==> config.mk <==
export PLATFORM = ihp-sg13g2
export DESIGN_NAME = seg_scan_mux
export DESIGN_NICKNAME = d
export VERILOG_FILES = /design/src/rtl/seg_scan_mux.sv
export SDC_FILE = /design/constraint.sdc
export NUM_CORES = 1
export LEC_CHECK = 0
export BUFFER_PORTS_ARGS = -buffer_cell sg13g2_buf_4
export CORE_MARGIN = 22
export CORE_UTILIZATION = 45
export DETAILED_ROUTE_END_ITERATION = 8
export PLACE_DENSITY = 0.72
export SYNTH_ARGS = -nofsm -noshare
export SYNTH_HDL_FRONTEND = slang
export SYNTH_SLANG_ARGS = --single-unit
==> constraint.sdc <==
create_clock -name clk -period 1.4 [get_ports clk]
set_input_delay 0.28 -clock clk [delete_from_list [all_inputs] [get_ports clk]]
set_output_delay 0.28 -clock clk [all_outputs]
set_load 0.03 [all_outputs]
==> src/rtl/seg_scan_mux.sv <==
// Time-multiplexed scan driver for a common-anode multi-digit 7-segment display.
// Optional feature: define LEADING_ZERO_BLANK_EN to blank leading zero digits.
module seg_scan_mux #(
    parameter int DIGITS   = 4,
    parameter int PRESCALE = 1000
) (
    input  logic                  clk,
    input  logic                  rst_n,
    input  logic                  load,
    input  logic [4*DIGITS-1:0]   digits_in,
    input  logic [DIGITS-1:0]     dp_in,
    output logic [3:0]            BCD,
    output logic [DIGITS-1:0]     AN,
    output logic                  DP,
    output logic                  frame_tick,
    output logic                  pending
);

    localparam int CW = (PRESCALE > 1) ? $clog2(PRESCALE) : 1;
    localparam int IW = (DIGITS > 1) ? $clog2(DIGITS) : 1;

    typedef enum logic {
        IDLE_GUARD = 1'b0,
        DRIVE      = 1'b1
    } state_t;

    state_t                state_q, state_d;
    logic [CW-1:0]         cnt_q, cnt_d;
    logic [IW-1:0]         idx_q, idx_d;
    logic                  started_q;
    logic [4*DIGITS-1:0]   stage_q, stage_d;
    logic [DIGITS-1:0]     stage_dp_q, stage_dp_d;
    logic [4*DIGITS-1:0]   disp_q, disp_d;
    logic [DIGITS-1:0]     disp_dp_q, disp_dp_d;
    logic                  pending_q, pending_d;
    logic                  frame_tick_q, frame_tick_d;
    logic [3:0]            bcd_q, bcd_d;
    logic [DIGITS-1:0]     an_q, an_d;
    logic                  dp_q, dp_d;

    logic                  cnt_last;
    logic                  idx_last;
    logic                  boundary;
    logic [3:0]            disp_digit [DIGITS];
    logic [DIGITS-1:0]     blank;

    assign cnt_last = (cnt_q == CW'(PRESCALE - 1));
    assign idx_last = (idx_q == IW'(DIGITS - 1));
    assign cnt_d    = cnt_last ? '0 : cnt_q + CW'(1);
    assign idx_d    = cnt_last ? (idx_last ? '0 : idx_q + IW'(1)) : idx_q;

    // Outputs lag the counters by one edge, so the frame boundary is the edge
    // on which the registered outputs enter slot 0 (skipped right after reset).
    assign boundary = started_q && (cnt_q == '0) && (idx_q == '0);

    assign stage_d    = load ? digits_in : stage_q;
    assign stage_dp_d = load ? dp_in : stage_dp_q;
    assign disp_d     = (boundary && pending_q) ? stage_q : disp_q;
    assign disp_dp_d  = (boundary && pending_q) ? stage_dp_q : disp_dp_q;
    assign pending_d  = load ? 1'b1 : (boundary ? 1'b0 : pending_q);
    assign frame_tick_d = boundary;

    genvar gi;
    generate
        for (gi = 0; gi < DIGITS; gi++) begin : g_digit
            assign disp_digit[gi] = disp_d[4*gi +: 4];
        end
    endgenerate

`ifdef LEADING_ZERO_BLANK_EN
    logic [DIGITS:0] zero_above;
    assign zero_above[DIGITS] = 1'b1;
    generate
        for (gi = 0; gi < DIGITS; gi++) begin : g_blank
            assign zero_above[gi] = zero_above[gi+1] && (disp_digit[gi] == 4'h0);
            if (gi == 0) begin : g_lsd
                assign blank[gi] = 1'b0;
            end else begin : g_upper
                assign blank[gi] = zero_above[gi];
            end
        end
    endgenerate
`else
    assign blank = '0;
`endif

    always_comb begin
        state_d = state_q;
        case (state_q)
            IDLE_GUARD: if (cnt_q != '0) state_d = DRIVE;
            DRIVE:      if (cnt_q == '0) state_d = IDLE_GUARD;
        endcase

        an_d = '1;
        if ((state_d == DRIVE) && !blank[idx_q]) begin
            an_d[idx_q] = 1'b0;
        end
        bcd_d = disp_digit[idx_q];
        dp_d  = disp_dp_d[idx_q] & ~blank[idx_q];
    end

    always_ff @(posedge clk or negedge rst_n) begin
        if (!rst_n) begin
            state_q      <= IDLE_GUARD;
            cnt_q        <= '0;
            idx_q        <= '0;
            started_q    <= 1'b0;
            stage_q      <= '0;
            stage_dp_q   <= '0;
            disp_q       <= '0;
            disp_dp_q    <= '0;
            pending_q    <= 1'b0;
            frame_tick_q <= 1'b0;
            bcd_q        <= 4'h0;
            an_q         <= '1;
            dp_q         <= 1'b0;
        end else begin
            state_q      <= state_d;
            cnt_q        <= cnt_d;
            idx_q        <= idx_d;
            started_q    <= 1'b1;
            stage_q      <= stage_d;
            stage_dp_q   <= stage_dp_d;
            disp_q       <= disp_d;
            disp_dp_q    <= disp_dp_d;
            pending_q    <= pending_d;
            frame_tick_q <= frame_tick_d;
            bcd_q        <= bcd_d;
            an_q         <= an_d;
            dp_q         <= dp_d;
        end
    end

    assign BCD        = bcd_q;
    assign AN         = an_q;
    assign DP         = dp_q;
    assign frame_tick = frame_tick_q;
    assign pending    = pending_q;

endmodule

==> results.sh, run 1 <==
export IMPL_status="complete, but fails checks"
export IMPL_violations="max-fanout violations"
export IMPL_crit_family="compound AO/OA/AOI/OAI gates"
export IMPL_worstMarginPinSlew_ps=246
export IMPL_syn2layout_area_growth_pct=18.6
export IMPL_synth_compound_area_share_pct=8.59
export IMPL_worstPathCellList="nor4_2 -> nand3_1 -> buf_4 -> buf_1 -> o21ai_1 -> a21oi_1 -> a21o_1"
export IMPL_clockRootBuffer="buf_4"
export IMPL_synth_top_area_share_pct=61.8
export IMPL_synth_xor_area_share_pct=3.15
export IMPL_slowest_delay_ps=220
export IMPL_ir_worst_vdd_mv=9.40
export IMPL_fanout_violations=1
export IMPL_area_sequential_um2=3140
export IMPL_drtAntennaViolNets=0
export IMPL_hold_viol_final=0
export IMPL_syn_area_um2=5070
export IMPL_slew_headroom_pct=90.2
export IMPL_synth_most_common_cell="dfrbpq_1"
export IMPL_critical_path_max_fanout=7
export IMPL_rsz0062_at_grt="no"
export IMPL_clockBufferDepth=2
export IMPL_ios=34
export IMPL_dieHeight_um=150
export IMPL_seq_area_frac_synth_pct=61.8
export IMPL_start_util_pct=47.0
export IMPL_ctsHoldBuffers=0
export IMPL_routed_wl_um=8230
export IMPL_cts_sinks=64
export IMPL_fin_skew_ps=4.70
export IMPL_grt_overflow=0
export IMPL_ys_types=27
export IMPL_postSynthCellCount=235
export IMPL_syn_num_nets=258
export IMPL_worst_setup_path_start_kind="flip-flop"
export IMPL_synth_top_cells_by_count="64 x dfrbpq_1, 30 x mux2_1, 21 x o21ai_1"
export IMPL_clock_latency_ps=330
export IMPL_drt_vias_per_instance=6.11
export IMPL_first_iter_violations=77
export IMPL_drive_above_1_share_pct=18.4
export IMPL_synth_top_cell_by_area="dfrbpq_1"
export IMPL_dp_hpwl_um=6240
export IMPL_synth_main_ff_cell="dfrbpq_1"
export IMPL_synth_simple_gate_area_share_pct=9.95
export IMPL_grt_start_max_net_pins=17
export IMPL_grt_pass1_vias=2002
export IMPL_finalPower_w=0.00406
export IMPL_dp_slack_ps=106
export IMPL_post_cts_resized=0
export IMPL_numCtsBuffers=17
export IMPL_synth_comb_area_leader="multiplexers"
export IMPL_fin_crit_ps=1310
export IMPL_first_pass_iters=4
export IMPL_n_antenna_cell=0
export IMPL_vias=1863
export IMPL_power_leakage_nw=339
export IMPL_core_area_um2=10800
export IMPL_fmax_ghz=0.766
export IMPL_place_gp_congestion=0.494
export IMPL_die_w_um=150
export IMPL_fill_cells=568
export IMPL_antenna_found_initial=0
export IMPL_hold_path_class="primary input to flip-flop"
export IMPL_powerDensity_nw_per_um2=675
export IMPL_finalSetupTns_ps=0
export IMPL_htreeDepth=4
export IMPL_synthMuxAreaShare_pct=10.7
export IMPL_ys_ff_latch=64
export IMPL_tritoncts="done"
export IMPL_synthTopCellsByArea="dfrbpq_1 62%, mux2_1 11%, o21ai_1 3.8%"
export IMPL_cp_arrival_ps=1520
export IMPL_critPathKind="flip-flop to flip-flop"
export IMPL_maxSlewViolCount=0
export IMPL_grt_usage_pct=5.37
export IMPL_post_drt_wl_per_cell_um=27.0
export IMPL_min_period_over_period_pct=93.2
export IMPL_crit_buf_inv=2
export IMPL_setup_viol=0
export IMPL_yosysWarnings=1
export IMPL_multi_input_area_um2=1650
export IMPL_row_count=27
export IMPL_taps=0
export IMPL_final_cell_area_um2=6010
export IMPL_cts_setup_buffers=0
export IMPL_final_nets=330
export IMPL_avgSynthCellArea_um2=21.6
export IMPL_grt_pass1_wl_um=12900
export IMPL_drc_errors=0
export IMPL_cap_violations=0
export IMPL_required_ps=1610
export IMPL_clkTransAtPathRegs_ps=30
export IMPL_die_area_um2=22500
export IMPL_slowest_stage="dfrbpq_1"
export IMPL_endpoint_kind="flip-flop"
export IMPL_place_area_um2=5610
export IMPL_worst_slack_ps=94.9
export IMPL_portBuffers=33
## stage by stage
step                      utilization (%)  std cells  hold WS (ps)
final                                55.8        305           115
after global routing                 55.8        305          93.9
after CTS                            55.7        305           106
after detailed placement             52.1        288           291
after global placement               52.1        288           283
after floorplan                         -        235           267
## routing by layer
| metal | up-vias | GRT usage, % | wire length, um |
|---|---|---|---|
| Metal3 | 24 | 8.16 | 3500 |
| Metal1 | 1005 | - | - |
| Metal5 | - | 0 | 0 |
| Metal4 | 0 | 0.189 | 132 |
| Metal2 | 834 | 13.9 | 4600 |
## cells by family after synthesis
family | count (synthesis)
buffers and inverters | 29
AOI/OAI and AO/OA | 46
muxes | 30
other | 1
DFF | 64
xor gates and xnor gates | 11
and+or+nand+nor | 54
## flip-flops by register name, indices dropped and copies added (netlist names)
signal / flops
AN: 4
BCD: 4
DP: 1
cnt_q: 10
disp_dp_q: 4
disp_q: 16
frame_tick: 1
idx_q: 2
pending: 1
stage_dp_q: 4
stage_q: 16
started_q: 1
## tightest hold or removal path, delay by kind of cell
kind            cells  cell delay, ps
buf+inv             1              60
simple gates        1              40
compound gates      1              40
## layout make-up
type	count	area share, %
clock buffers	17	6.52
inverters	16	1.45
multi-input cells	141	27.5
flip-flops and latches	64	52.1
tie cells	1	0.121
repair buffers	66	12.3
## power breakdown
| part | switching, W | internal (W) | total, W |
|---|---|---|---|
| registers | 0.0000312 | 0.00254 | 0.00257 |
| clock network | 0.000477 | 0.000858 | 0.00134 |
| logic | 0.0000688 | 0.0000846 | 0.000153 |
## layout by cell type, fill, tap and decap left out, types with 2 or more instances in the layout
cell type and count:
nor3_1 5, and3_1 4, dfrbpq_1 64, buf_2 2, xnor2_1 6, inv_1 16, xor2_1 5, nor2_1 16
a21oi_1 20, nand3_1 5, a21o_1 5, and4_1 6, buf_8 16, buf_4 36, buf_1 29, o21ai_1 21
nand2_1 11, nor4_2 2, mux2_1 30
## worst paths after layout
check	slack [ps]	endpoint	cells past startpoint	start
max	90	BCD[3]$_DFF_PN0_	7	cnt_q[0]$_DFF_PN0_
min	110	stage_q[5]$_DFFE_PN0P_	3	digits_in[5]
max reg2reg	90	BCD[3]$_DFF_PN0_	7	cnt_q[0]$_DFF_PN0_
min reg2reg	300	cnt_q[2]$_DFF_PN0_	1	cnt_q[2]$_DFF_PN0_
max in group asynchronous	810	cnt_q[1]$_DFF_PN0_	3	rst_n
min in group asynchronous	150	disp_q[1]$_DFF_PN0_	1	rst_n
Note: power is estimated with default switching activity, not from simulation.
==> run 2, diff against run 1 <==
CORE_MARGIN = unset   (was 22)
CORE_UTILIZATION = 30   (was 45)
GPL_ROUTABILITY_DRIVEN = 1   (was unset)
PLACE_DENSITY = 0.53   (was 0.72)
==> run 2 against run 1 <==
Effect of this change:
- core utilization decreased by 20 points
- sequential cell count unchanged
- global-route usage decreased by 0.99 points
- non-clock buffer count increased by 2
- largest power group unchanged
- routed wire length decreased by 4.0%
- sequential share of layout area decreased by 0.14 points
- sequential power about the same
- critical path type unchanged
- the run still ends with max-fanout violations unresolved
==> results.sh, run 2 (synthesis gave the netlist of run 1 again) <==
export IMPL_status="complete, but fails checks"
export IMPL_violations="max-fanout violations"
export IMPL_core_area_um2=16700
export IMPL_rsz0062_at_grt="no"
export IMPL_clockRootBuffer="buf_4"
export IMPL_min_period_over_period_pct=91.5
export IMPL_fin_crit_ps=1280
export IMPL_cts_setup_buffers=0
export IMPL_numCtsBuffers=17
export IMPL_cp_arrival_ps=1490
export IMPL_post_drt_wl_per_cell_um=25.7
export IMPL_cts_sinks=64
export IMPL_antenna_found_initial=0
export IMPL_dp_slack_ps=125
export IMPL_grt_pass1_vias=1969
export IMPL_multi_input_area_um2=1640
export IMPL_syn2layout_area_growth_pct=18.9
export IMPL_fanout_violations=1
export IMPL_worst_setup_path_start_kind="flip-flop"
export IMPL_critPathKind="flip-flop to flip-flop"
export IMPL_required_ps=1610
export IMPL_tritoncts="done"
export IMPL_worst_slack_ps=120
export IMPL_crit_reg2reg_launch="cnt_q[8]$_DFF_PN0_"
export IMPL_ir_worst_vdd_mv=4.07
export IMPL_clkTransAtPathRegs_ps=30
export IMPL_cap_violations=0
export IMPL_htreeDepth=4
export IMPL_clock_latency_ps=330
export IMPL_taps=0
export IMPL_final_nets=332
export IMPL_hold_path_class="primary input to flip-flop"
export IMPL_drive_above_1_share_pct=18.6
export IMPL_first_pass_iters=4
export IMPL_stdcell_count=307
export IMPL_endpoint_kind="flip-flop"
export IMPL_mostFrequentLayoutCell="dfrbpq_1"
export IMPL_first_iter_violations=68
export IMPL_grt_pass1_wl_um=12800
export IMPL_row_count=34
export IMPL_top_regs="disp_q x16, stage_q x16, cnt_q x10"
export IMPL_routed_wl_um=7900
export IMPL_worstMarginPinSlew_ps=248
export IMPL_worstSetupStartpoint="cnt_q[8]$_DFF_PN0_"
export IMPL_rr_endpoint="DP$_DFF_PN0_"
export IMPL_final_cell_mix="64 x dfrbpq_1, 35 x buf_4, 30 x mux2_1, 29 x buf_1, 21 x o21ai_1"
export IMPL_critical_path_max_fanout=8
export IMPL_drtAntennaViolNets=0
export IMPL_power_leakage_nw=700
export IMPL_ios=34
export IMPL_grt_start_max_net_pins=17
export IMPL_worstHoldStart="digits_in[5]"
export IMPL_setup_viol=0
export IMPL_fmax_ghz=0.781
export IMPL_die_w_um=165
export IMPL_n_antenna_cell=0
export IMPL_grt_overflow=0
export IMPL_crit_end="DP$_DFF_PN0_"
export IMPL_dp_hpwl_um=6190
export IMPL_whs_ps=115
export IMPL_powerDensity_nw_per_um2=671
export IMPL_place_gp_congestion=0.474
export IMPL_area_sequential_um2=3140
export IMPL_post_cts_resized=0
export IMPL_slew_headroom_pct=90.1
export IMPL_dieHeight_um=165
export IMPL_drt_vias_per_instance=5.80
export IMPL_fin_skew_ps=4.44
export IMPL_hold_viol_final=0
export IMPL_drc_errors=0
export IMPL_start_util_pct=30.4
export IMPL_r2r_setup_slack_ps=120
export IMPL_vias=1782
export IMPL_portBuffers=33
export IMPL_place_inst=290
export IMPL_grt_usage_pct=4.38
export IMPL_maxSlewViolCount=0
export IMPL_finalSetupTns_ps=0
export IMPL_fill_cells=1052
export IMPL_clockBufferDepth=2
export IMPL_ctsHoldBuffers=0
export IMPL_r2r_cells=7
export IMPL_die_area_um2=27200
[run 2: changes by cell type in the layout (fill, tap and decap cells not counted)]
| cell | before | now |
|---|---|---|
| nor4_2 | 2 | 1 |
| buf_8 | 16 | 17 |
| nor4_1 | 0 | 1 |
| buf_2 | 2 | 4 |
| buf_4 | 36 | 35 |
[run 2: cell type report]
type | instances | area share [%]
inverter | 16 | 1.44
multi-input combinational | 141 | 27.3
clock buffer | 17 | 6.50
tie | 1 | 0.120
timing repair buffer | 68 | 12.7
sequential | 64 | 52.0
[run 2: critical path: stages (launching register included)]
cell and delay, ps:
dfrbpq_1 200, nor4_1 220, nand3_1 150, buf_1 170
buf_1 140, nor3_1 110, a21oi_1 50, a21o_1 120
[run 2: routing by layer]
metal	routed length [um]	global-route usage [%]	up-vias
Metal1	-	-	1001
Metal2	4340	10.7	768
Metal3	3520	7.21	13
Metal4	48	0	0
Metal5	0	0	-
[run 2: metrics by stage]
| step | total power, W | util (%) | area (um^2) |
|---|---|---|---|
| 3_3_place_gp | 0.00274 | 33.8 | 5640 |
| 5_1_grt | 0.00419 | 36.2 | 6030 |
| 4_1_cts | 0.00408 | 36.2 | 6030 |
| 2_1_floorplan | 0.00265 | - | 5070 |
| 6_report | 0.00405 | 36.2 | 6030 |
| 3_5_place_dp | 0.00275 | 33.8 | 5640 |
[run 2: worst min path at each step]
| stage | end | cells past startpoint | slack, ps |
|---|---|---|---|
| 2_1_floorplan | cnt_q[1]$_DFF_PN0_ | 1 | 270 |
| 3_5_place_dp | cnt_q[1]$_DFF_PN0_ | 1 | 290 |
| 6_report | stage_q[5]$_DFFE_PN0P_ | 3 | 110 |
| 5_1_grt | stage_q[4]$_DFFE_PN0P_ | 3 | 90 |
| 3_3_place_gp | cnt_q[1]$_DFF_PN0_ | 1 | 290 |
| 4_1_cts | stage_q[4]$_DFFE_PN0P_ | 3 | 100 |
[run 2: power breakdown]
part | switching (W) | internal (W)
sequential | 0.0000304 | 0.00254
clock | 0.000471 | 0.000858
combinational | 0.0000667 | 0.0000849
==> run 3, diff against run 2 <==
SETUP_SLACK_MARGIN = 0.5   (was unset)
clock period = 1.6 ns   (was 1.4 ns; I/O delays follow)
==> run 3 against run 2 <==
Effect of this change:
- the run still ends with max-fanout violations unresolved
- clock power about the same
- largest cell class unchanged
- first-iteration DRC count is 50% higher
- highest routed layer unchanged
- core utilization grew 1.9 points
- sequential power shrank 12%
- critical endpoint is now BCD[1]$_DFF_PN0_
==> results.sh, run 3 (synthesis gave the netlist of run 1 again) <==
export IMPL_status="complete, but fails checks"
export IMPL_violations="max-fanout violations"
export IMPL_place_gp_congestion=0.475
export IMPL_endpoint_kind="flip-flop"
export IMPL_final_cell_mix="57 x dfrbpq_1, 48 x buf_1, 36 x buf_4, 30 x mux2_1, 21 x o21ai_1"
export IMPL_dieHeight_um=165
export IMPL_p_int_w=0.00315
export IMPL_drtAntennaViolNets=0
export IMPL_critical_path_max_fanout=7
export IMPL_antenna_found_initial=0
export IMPL_start_util_pct=30.4
export IMPL_vias=1911
export IMPL_seqPwrFrac_pct=60.9
export IMPL_core_area_um2=16700
export IMPL_die_area_um2=27200
export IMPL_wl_metal4_um=104
export IMPL_switching_share_pct=14.6
export IMPL_drt_vias_per_instance=5.72
export IMPL_htreeDepth=4
export IMPL_final_nets=344
export IMPL_drive_above_1_share_pct=25.4
export IMPL_powerDensity_nw_per_um2=582
export IMPL_slew_headroom_pct=90.9
export IMPL_drc_errors=0
export IMPL_tritoncts="done"
export IMPL_row_count=34
export IMPL_ir_worst_vdd_mv=5.65
export IMPL_rr_endpoint="BCD[1]$_DFF_PN0_"
export IMPL_portBuffers=33
export IMPL_fin_crit_ps=1180
export IMPL_hold_end="stage_q[5]$_DFFE_PN0P_"
export IMPL_power_leakage_nw=682
export IMPL_clkTransAtPathRegs_ps=30
export IMPL_wl_metal2_um=4630
export IMPL_grt_pass1_vias=2099
export IMPL_clockRootBuffer="buf_4"
export IMPL_cp_arrival_ps=1400
export IMPL_r2r_cells=7
export IMPL_syn2layout_area_growth_pct=25.2
export IMPL_n_antenna_cell=0
export IMPL_fanout_violations=1
export IMPL_first_iter_violations=102
export IMPL_dp_hpwl_um=6180
export IMPL_hold_viol_final=0
export IMPL_die_w_um=165
export IMPL_pwr_share_clk_pct=35.4
export IMPL_grt_pass1_wl_um=13800
export IMPL_post_drt_wl_per_cell_um=25.3
export IMPL_highest_layer="Metal4"
export IMPL_power_frac_comb_pct=3.7
export IMPL_ios=34
export IMPL_setup_viol=0
export IMPL_p_sw_w=0.000538
export IMPL_final_core_utilization_pct=38.1
export IMPL_taps=0
export IMPL_cts_sinks=64
export IMPL_r2r_setup_slack_ps=420
export IMPL_required_ps=1810
export IMPL_critPathKind="flip-flop to flip-flop"
export IMPL_grt_start_max_net_pins=17
export IMPL_worst_setup_path_start_kind="flip-flop"
export IMPL_grt_usage_pct=4.71
export IMPL_dr_wl_metal3_um=3700
export IMPL_routed_wl_um=8440
export IMPL_clock_latency_ps=330
export IMPL_top_regs="disp_q x16, stage_q x16, cnt_q x10"
export IMPL_rsz0062_at_grt="yes"
export IMPL_fin_skew_ps=5.27
export IMPL_first_pass_iters=4
export IMPL_crit_reg2reg_launch="cnt_q[0]$_DFF_PN0_"
export IMPL_mostFrequentLayoutCell="dfrbpq_1"
export IMPL_worstHoldStart="digits_in[5]"
export IMPL_finalSetupTns_ps=0
export IMPL_maxSlewViolCount=0
export IMPL_hold_path_class="primary input to flip-flop"
export IMPL_numCtsBuffers=17
export IMPL_fill_cells=1050
export IMPL_fmax_ghz=0.845
export IMPL_hold_depth=3
export IMPL_grt_overflow=0
export IMPL_cap_violations=0
export IMPL_worstMarginPinSlew_ps=229
export IMPL_clockBufferDepth=2
export IMPL_min_period_over_period_pct=74.0
## run 3: what timing repair did
action | 4_1_cts | 5_1_grt
setup buffers | 12 | 6
hold buffers | 0 | 0
setup endpoints to repair | 38 | 34
pin swaps | 8 | 9
resized for setup | 23 | 12
## run 3: through the flow
step | power [W] | worst slack, ps | cells | hold slack (ps) | cell area (um^2)
6_report | 0.00369 | 417 | 334 | 152 | 6340
5_1_grt | 0.00383 | 333 | 334 | 131 | 6340
4_1_cts | 0.00373 | 433 | 328 | 142 | 6270
3_5_place_dp | 0.00240 | 110 | 284 | 287 | 5570
3_3_place_gp | 0.00240 | 248 | 284 | 286 | 5570
2_1_floorplan | 0.00232 | 472 | 235 | 267 | 5070
## run 3: per-layer routing
metal,track usage (%),vias up
Metal5,0,-
Metal4,0,0
Metal3,7.39,22
Metal2,11.9,843
Metal1,-,1046
## run 3: how the worst max path moves through the flow
stage	endpoint	cells past startpoint	from
floorplan	disp_dp_q[3]$_DFF_PN0_	7	cnt_q[7]$_DFF_PN0_
global placement	BCD[0]$_DFF_PN0_	6	cnt_q[7]$_DFF_PN0_
detailed placement	BCD[3]$_DFF_PN0_	6	cnt_q[7]$_DFF_PN0_
CTS	BCD[1]$_DFF_PN0_	7	cnt_q[5]$_DFF_PN0_
global route	DP$_DFF_PN0_	7	cnt_q[7]$_DFF_PN0_
finish	BCD[1]$_DFF_PN0_	7	cnt_q[0]$_DFF_PN0_
## run 3: critical path, cell delays in order (launching register included)
cell and delay [ps]:
dfrbpq_2 210, nor4_2 170, nand3_1 110, buf_2 110
or2_2 180, buf_8 110, a21oi_2 60, a21o_1 110
## run 3: layout make-up
class                      instances  area [um^2]  area share (%)
inverter                          16         87.1            1.37
multi-input combinational        141         1700            26.8
sequential                        64         3150            49.6
timing repair buffer              80          900            14.2
clock buffer                      32          501            7.89
tie                                1         7.26           0.114
## run 3: power by group through the flow
stage | logic, W | clock network, W | registers [W]
floorplan | 0.0000567 | 0 | 0.00226
global placement | 0.000133 | 0 | 0.00227
detailed placement | 0.000135 | 0 | 0.00227
CTS | 0.000140 | 0.00134 | 0.00225
global route | 0.000154 | 0.00142 | 0.00225
finish | 0.000138 | 0.00131 | 0.00225
